[src/rtl/arith_scoreboard.sv]
// Latency-aware checker: replays operands through a DUT_LAT-deep line, recomputes the golden result
// and compares it with the DUT output. Optional first-mismatch capture enabled by ARITH_SCB_CAPTURE_EN.
module arith_scoreboard #(
   parameter int WIDTH   = 32,
   parameter int DUT_LAT = 2,
   parameter int CNT_W   = 16
) (
   input  logic             clk,
   input  logic             reset,
   input  logic             i_valid,
   input  logic [1:0]       i_op,
   input  logic [WIDTH-1:0] i_a,
   input  logic [WIDTH-1:0] i_b,
   input  logic [WIDTH-1:0] i_dut_os,
   input  logic             i_clear,
   output logic             o_mon_ready,
   output logic [WIDTH-1:0] o_diff,
   output logic             o_err,
   output logic [CNT_W-1:0] o_txn_cnt,
   output logic [CNT_W-1:0] o_err_cnt,
   output logic             o_cap_valid,
   output logic [WIDTH-1:0] o_cap_a,
   output logic [WIDTH-1:0] o_cap_b,
   output logic [WIDTH-1:0] o_cap_dut,
   output logic [WIDTH-1:0] o_cap_exp,
   output logic [1:0]       o_cap_op
);

   localparam int WU_W = $clog2(DUT_LAT + 1);
   localparam logic [WU_W-1:0] WU_MAX  = WU_W'(DUT_LAT);
   localparam logic [WU_W-1:0] WU_LAST = WU_W'(DUT_LAT - 1);

   logic [WU_W-1:0]  warm_q;
   logic [DUT_LAT:1] vld_pipe;
   logic [1:0]       op_pipe [DUT_LAT:1];
   logic [WIDTH-1:0] a_pipe  [DUT_LAT:1];
   logic [WIDTH-1:0] b_pipe  [DUT_LAT:1];

   logic             cmp;
   logic [WIDTH-1:0] exp_v;
   logic [WIDTH-1:0] diff_v;
   logic             mis;

   // Ready is set on the same edge the warm-up count reaches DUT_LAT, then sticks.
   always_ff @(posedge clk or posedge reset) begin
      if (reset) begin
         warm_q      <= '0;
         o_mon_ready <= 1'b0;
      end else begin
         if (warm_q < WU_MAX) warm_q <= warm_q + 1'b1;
         if (warm_q == WU_LAST) o_mon_ready <= 1'b1;
      end
   end

   always_ff @(posedge clk or posedge reset) begin
      if (reset) begin
         vld_pipe <= '0;
         for (int s = 1; s <= DUT_LAT; s++) begin
            op_pipe[s] <= '0;
            a_pipe[s]  <= '0;
            b_pipe[s]  <= '0;
         end
      end else begin
         vld_pipe[1] <= i_valid & o_mon_ready;
         op_pipe[1]  <= i_op;
         a_pipe[1]   <= i_a;
         b_pipe[1]   <= i_b;
         for (int s = 2; s <= DUT_LAT; s++) begin
            vld_pipe[s] <= vld_pipe[s-1];
            op_pipe[s]  <= op_pipe[s-1];
            a_pipe[s]   <= a_pipe[s-1];
            b_pipe[s]   <= b_pipe[s-1];
         end
      end
   end

   // Golden model; all results are naturally modulo 2^WIDTH.
   always_comb begin
      exp_v = '0;
      case (op_pipe[DUT_LAT])
         2'b00:   exp_v = a_pipe[DUT_LAT] + b_pipe[DUT_LAT];
         2'b01:   exp_v = a_pipe[DUT_LAT] - b_pipe[DUT_LAT];
         2'b10:   exp_v = a_pipe[DUT_LAT] ^ b_pipe[DUT_LAT];
         default: exp_v = a_pipe[DUT_LAT] * b_pipe[DUT_LAT];
      endcase
   end

   assign cmp    = vld_pipe[DUT_LAT];
   assign diff_v = exp_v ^ i_dut_os;
   assign mis    = cmp & (|diff_v);

   always_ff @(posedge clk or posedge reset) begin
      if (reset) begin
         o_diff    <= '0;
         o_err     <= 1'b0;
         o_txn_cnt <= '0;
         o_err_cnt <= '0;
      end else begin
         o_diff <= cmp ? diff_v : '0;
         o_err  <= mis;
         if (i_clear) begin
            o_txn_cnt <= '0;
            o_err_cnt <= '0;
         end else begin
            if (cmp && !(&o_txn_cnt)) o_txn_cnt <= o_txn_cnt + 1'b1;
            if (mis && !(&o_err_cnt)) o_err_cnt <= o_err_cnt + 1'b1;
         end
      end
   end

`ifdef ARITH_SCB_CAPTURE_EN
   always_ff @(posedge clk or posedge reset) begin
      if (reset) begin
         o_cap_valid <= 1'b0;
         o_cap_op    <= '0;
         o_cap_a     <= '0;
         o_cap_b     <= '0;
         o_cap_dut   <= '0;
         o_cap_exp   <= '0;
      end else if (i_clear) begin
         o_cap_valid <= 1'b0;
         o_cap_op    <= '0;
         o_cap_a     <= '0;
         o_cap_b     <= '0;
         o_cap_dut   <= '0;
         o_cap_exp   <= '0;
      end else if (mis && !o_cap_valid) begin
         o_cap_valid <= 1'b1;
         o_cap_op    <= op_pipe[DUT_LAT];
         o_cap_a     <= a_pipe[DUT_LAT];
         o_cap_b     <= b_pipe[DUT_LAT];
         o_cap_dut   <= i_dut_os;
         o_cap_exp   <= exp_v;
      end
   end
`else
   assign o_cap_valid = 1'b0;
   assign o_cap_op    = '0;
   assign o_cap_a     = '0;
   assign o_cap_b     = '0;
   assign o_cap_dut   = '0;
   assign o_cap_exp   = '0;
`endif

endmodule

[config.mk]
export PLATFORM = asap7
export DESIGN_NAME = arith_scoreboard
export DESIGN_NICKNAME = d
export VERILOG_FILES = /design/src/rtl/arith_scoreboard.sv
export SDC_FILE = /design/constraint.sdc
export NUM_CORES = 2
export LEC_CHECK = 0
export BUFFER_PORTS_ARGS = -buffer_cell BUFx3_ASAP7_75t_R
export CORE_MARGIN = 1
export CORE_UTILIZATION = 45
export CORNER = BC
export CTS_BUF_LIST = BUFx16f_ASAP7_75t_R
export DETAILED_ROUTE_END_ITERATION = 6
export PLACE_DENSITY_LB_ADDON = 0.15
export SKIP_LAST_GASP = 1
export SLEW_MARGIN = 10
export SYNTH_ARGS = -nofsm -noshare
export SYNTH_HDL_FRONTEND = slang
export SYNTH_SLANG_ARGS = --single-unit
export TNS_END_PERCENT = 20
[constraint.sdc]
# times in ps, capacitances in fF
create_clock -name clk -period 1140 [get_ports clk]
set_input_delay 114 -clock clk [delete_from_list [all_inputs] [get_ports clk]]
set_output_delay 114 -clock clk [all_outputs]
set_load 1 [all_outputs]
==> results_dict.tcl <==
set metrics [dict create \
    synth_area_per_cell_sq_um 0.117 \
    outcome "completed" \
    synth_area_sq_um 414 \
    async_reset_ff_share_pct 100 \
    grt_pass1_vias 26600 \
    max_stage_delay_ps 101 \
    synth-xor-area-share_pct 13.8 \
    seq_area_frac_synth_pct 18.5 \
    timing.rr.start "b_pipe[38]" \
    reg2reg_to "o_err_cnt[0]" \
    max_freq_ghz 0.984 \
    yosys.area_share.simple_pct 22.7 \
    finalCritPeriodShare_pct 89.1 \
    max-slew-margin-rel_pct 17.3 \
    drc 0 \
    rsz0062_at_grt "no" \
    die_w_microns 32.3 \
    ys_warn_count 1 \
    cts.htree.levels 1 \
    worstSetupPathType "flip-flop to flip-flop" \
    cts.clk_slew.worst_paths_ps 16 \
    cts.sinks 202 \
    synth_common_cells "INVx1 (847), NOR2x1 (567), FAx1 (397)" \
    endpoint "o_err_cnt[0]" \
    min_period_ps 1016 \
    start_util_pct 45.2 \
    ant_nets 0 \
    startpoint_type "flip-flop" \
    synth_area_leader_cell "FAx1" \
    crit_required_ps 1181 \
    cts-root-buf "BUFx16f" \
    cts_inserted_buffers 13 \
    slowest_stage "DFFASRHQNx1" \
    fin_nets 4297 \
    synth_cell_type_count 50 \
    tightest_slew_ps 264 \
    cts_tree "done" \
    grt_overflow 0 \
    worst_setup_path_end_kind "flip-flop" \
    viasPerCell 6.91 \
    core_area_sq_um 916 \
    fin_skew_ps 7.44 \
    dp_hpwl_mm 8.46 \
    drt-total-wl_mm 10.3 \
    drt_pass1_iterations 4 \
    io_pins 299 \
    synth_most_common_cell "INVx1" \
    cts_setup_buffers 0 \
    grt_usage_pct 11.9 \
    tns_ps 0 \
    synth_area_leaders "FAx1 (20%), DFFASRHQNx1 (18%), NOR2x1 (12%)" \
    finalMaxSlewViolations 0 \
    first_iter_violations 633 \
    rrSetupSlack_ps 124 \
    cts_buffer_depth 3 \
    clk-insertion-delay-late_ps 57 \
    rows 112 \
    antenna_cells 0 \
    synth-compound-area-share_pct 9.12 \
    die-area_sq_um 1050 \
    synth_comb_area_leader "simple AND/OR/NAND/NOR gates" \
    finalSetupViolations 0 \
    synthFlopType "DFFASRHQNx1" \
    worstPathMaxFanout 28 \
    wl_per_cell_microns 2.53 \
    critical_path_arrival_ps 1057 \
    synthCells 3527 \
    ff2ff_path_depth 32 \
    ctsHoldBuffers 0 \
    ys_ff_latch 202 \
    hp-class "flip-flop to flip-flop" \
    synthAdderAreaFrac_pct 21.1 \
    max_cap_viol_count 0 \
    grt_pass1_wl_mm 15.4 \
    die_h_microns 32.3 \
    grt_max_degree 80 \
    io_buffers 167 \
    critPathLaunch "b_pipe[38]" \
    syn_to_final_growth_pct 6.25 \
    vias 28200 \
    hold_viol 0 \
    cts-resized-gates 0 \
    gp_congestion 0.613 \
    yosysTopAreaCellShare_pct 19.6 \
    drive_above_1_share_pct 25.5 \
]
-- state kept, by name (all words and copies together), names as in the netlist --
| register | flops |
|---|---|
| warm_q | 2 |
| o_err | 1 |
| o_diff | 32 |
| o_mon_ready | 1 |
| vld_pipe | 2 |
| a_pipe | 64 |
| b_pipe | 64 |
| o_txn_cnt | 16 |
| op_pipe | 4 |
| o_err_cnt | 16 |
-- worst min path at each step --
stage	to	from	cells after the start
after CTS	b_pipe[62]	b_pipe[30]	1
after global routing	b_pipe[63]	b_pipe[31]	1
after floorplan	a_pipe[32]	a_pipe[0]	1
after detailed placement	a_pipe[50]	a_pipe[18]	1
final	b_pipe[63]	b_pipe[31]	1
after global placement	a_pipe[55]	a_pipe[23]	1
-- worst max-delay path: cells and delay by family (launching register included) --
family,cells,cell delay (ps)
AO/OA/AOI/OAI,8,207
XOR/XNOR,5,147
adder cells (fa/ha/maj),6,243
buffers and inverters,7,115
flip-flops,1,101
AND/OR/NAND/NOR,6,160
-- per-layer routing --
metal | track usage (%) | vias up | wire length (microns)
M1 | - | 9699 | -
M2 | 28.0 | 16700 | 3780
M3 | 25.7 | 1612 | 5330
M4 | 2.22 | 266 | 881
M5 | 2.04 | 2 | 351
M6 | 0 | 0 | 1
M7 | 0 | - | 0
-- layout make-up --
class	count	area (sq um)
Sequential cell	202	76.6
Tie cell	333	14.6
Fill cell	5176	476
Timing Repair Buffer	247	22.4
Clock inverter	7	0.583
Tap cell	281	8.19
Multi-Input combinational cell	2154	276
Clock buffer	13	4.17
Inverter	847	37.1
-- through the flow --
step                      instances  worst slack, ps  util, %  instance area, sq um  hold WS, ps
after CTS                      4084              125     48.0                   440         26.4
final                          4084              124     48.0                   440         26.8
after floorplan                3858              181        -                   429         30.8
after global routing           4084             87.5     48.0                   440         26.5
after detailed placement       4064              133     47.5                   435         31.1
after global placement         4064              141     47.5                   435         30.9
-- placed cells by master, fill, tap and decap left out, drive strengths merged, types with 10 or more instances in the layout --
master	n
BUF	260
AO32	20
AND4	31
OR3	55
AOI21	26
TIEHI	202
OAI21	27
XOR2	124
OA22	10
FA	397
AND5	11
MAJ	47
OAI22	13
OR4	34
AOI211	12
AO21	86
NAND2	79
INV	854
DFFASRHQN	202
AND2	84
AND3	65
OA21	38
OA211	32
XNOR2	233
OR2	94
NOR2	567
TIELO	131
-- cell families after synthesis --
logic type               count (synthesis)
XOR/XNOR                               357
other                                    2
AND/OR/NAND/NOR                       1041
adder cells (fa/ha/maj)                444
buffers and inverters                 1169
flip-flops                             202
AO/OA/AOI/OAI                          312
Power is not shown: default switching activity piles up to over one toggle a cycle in this logic, so the estimate is an artifact.
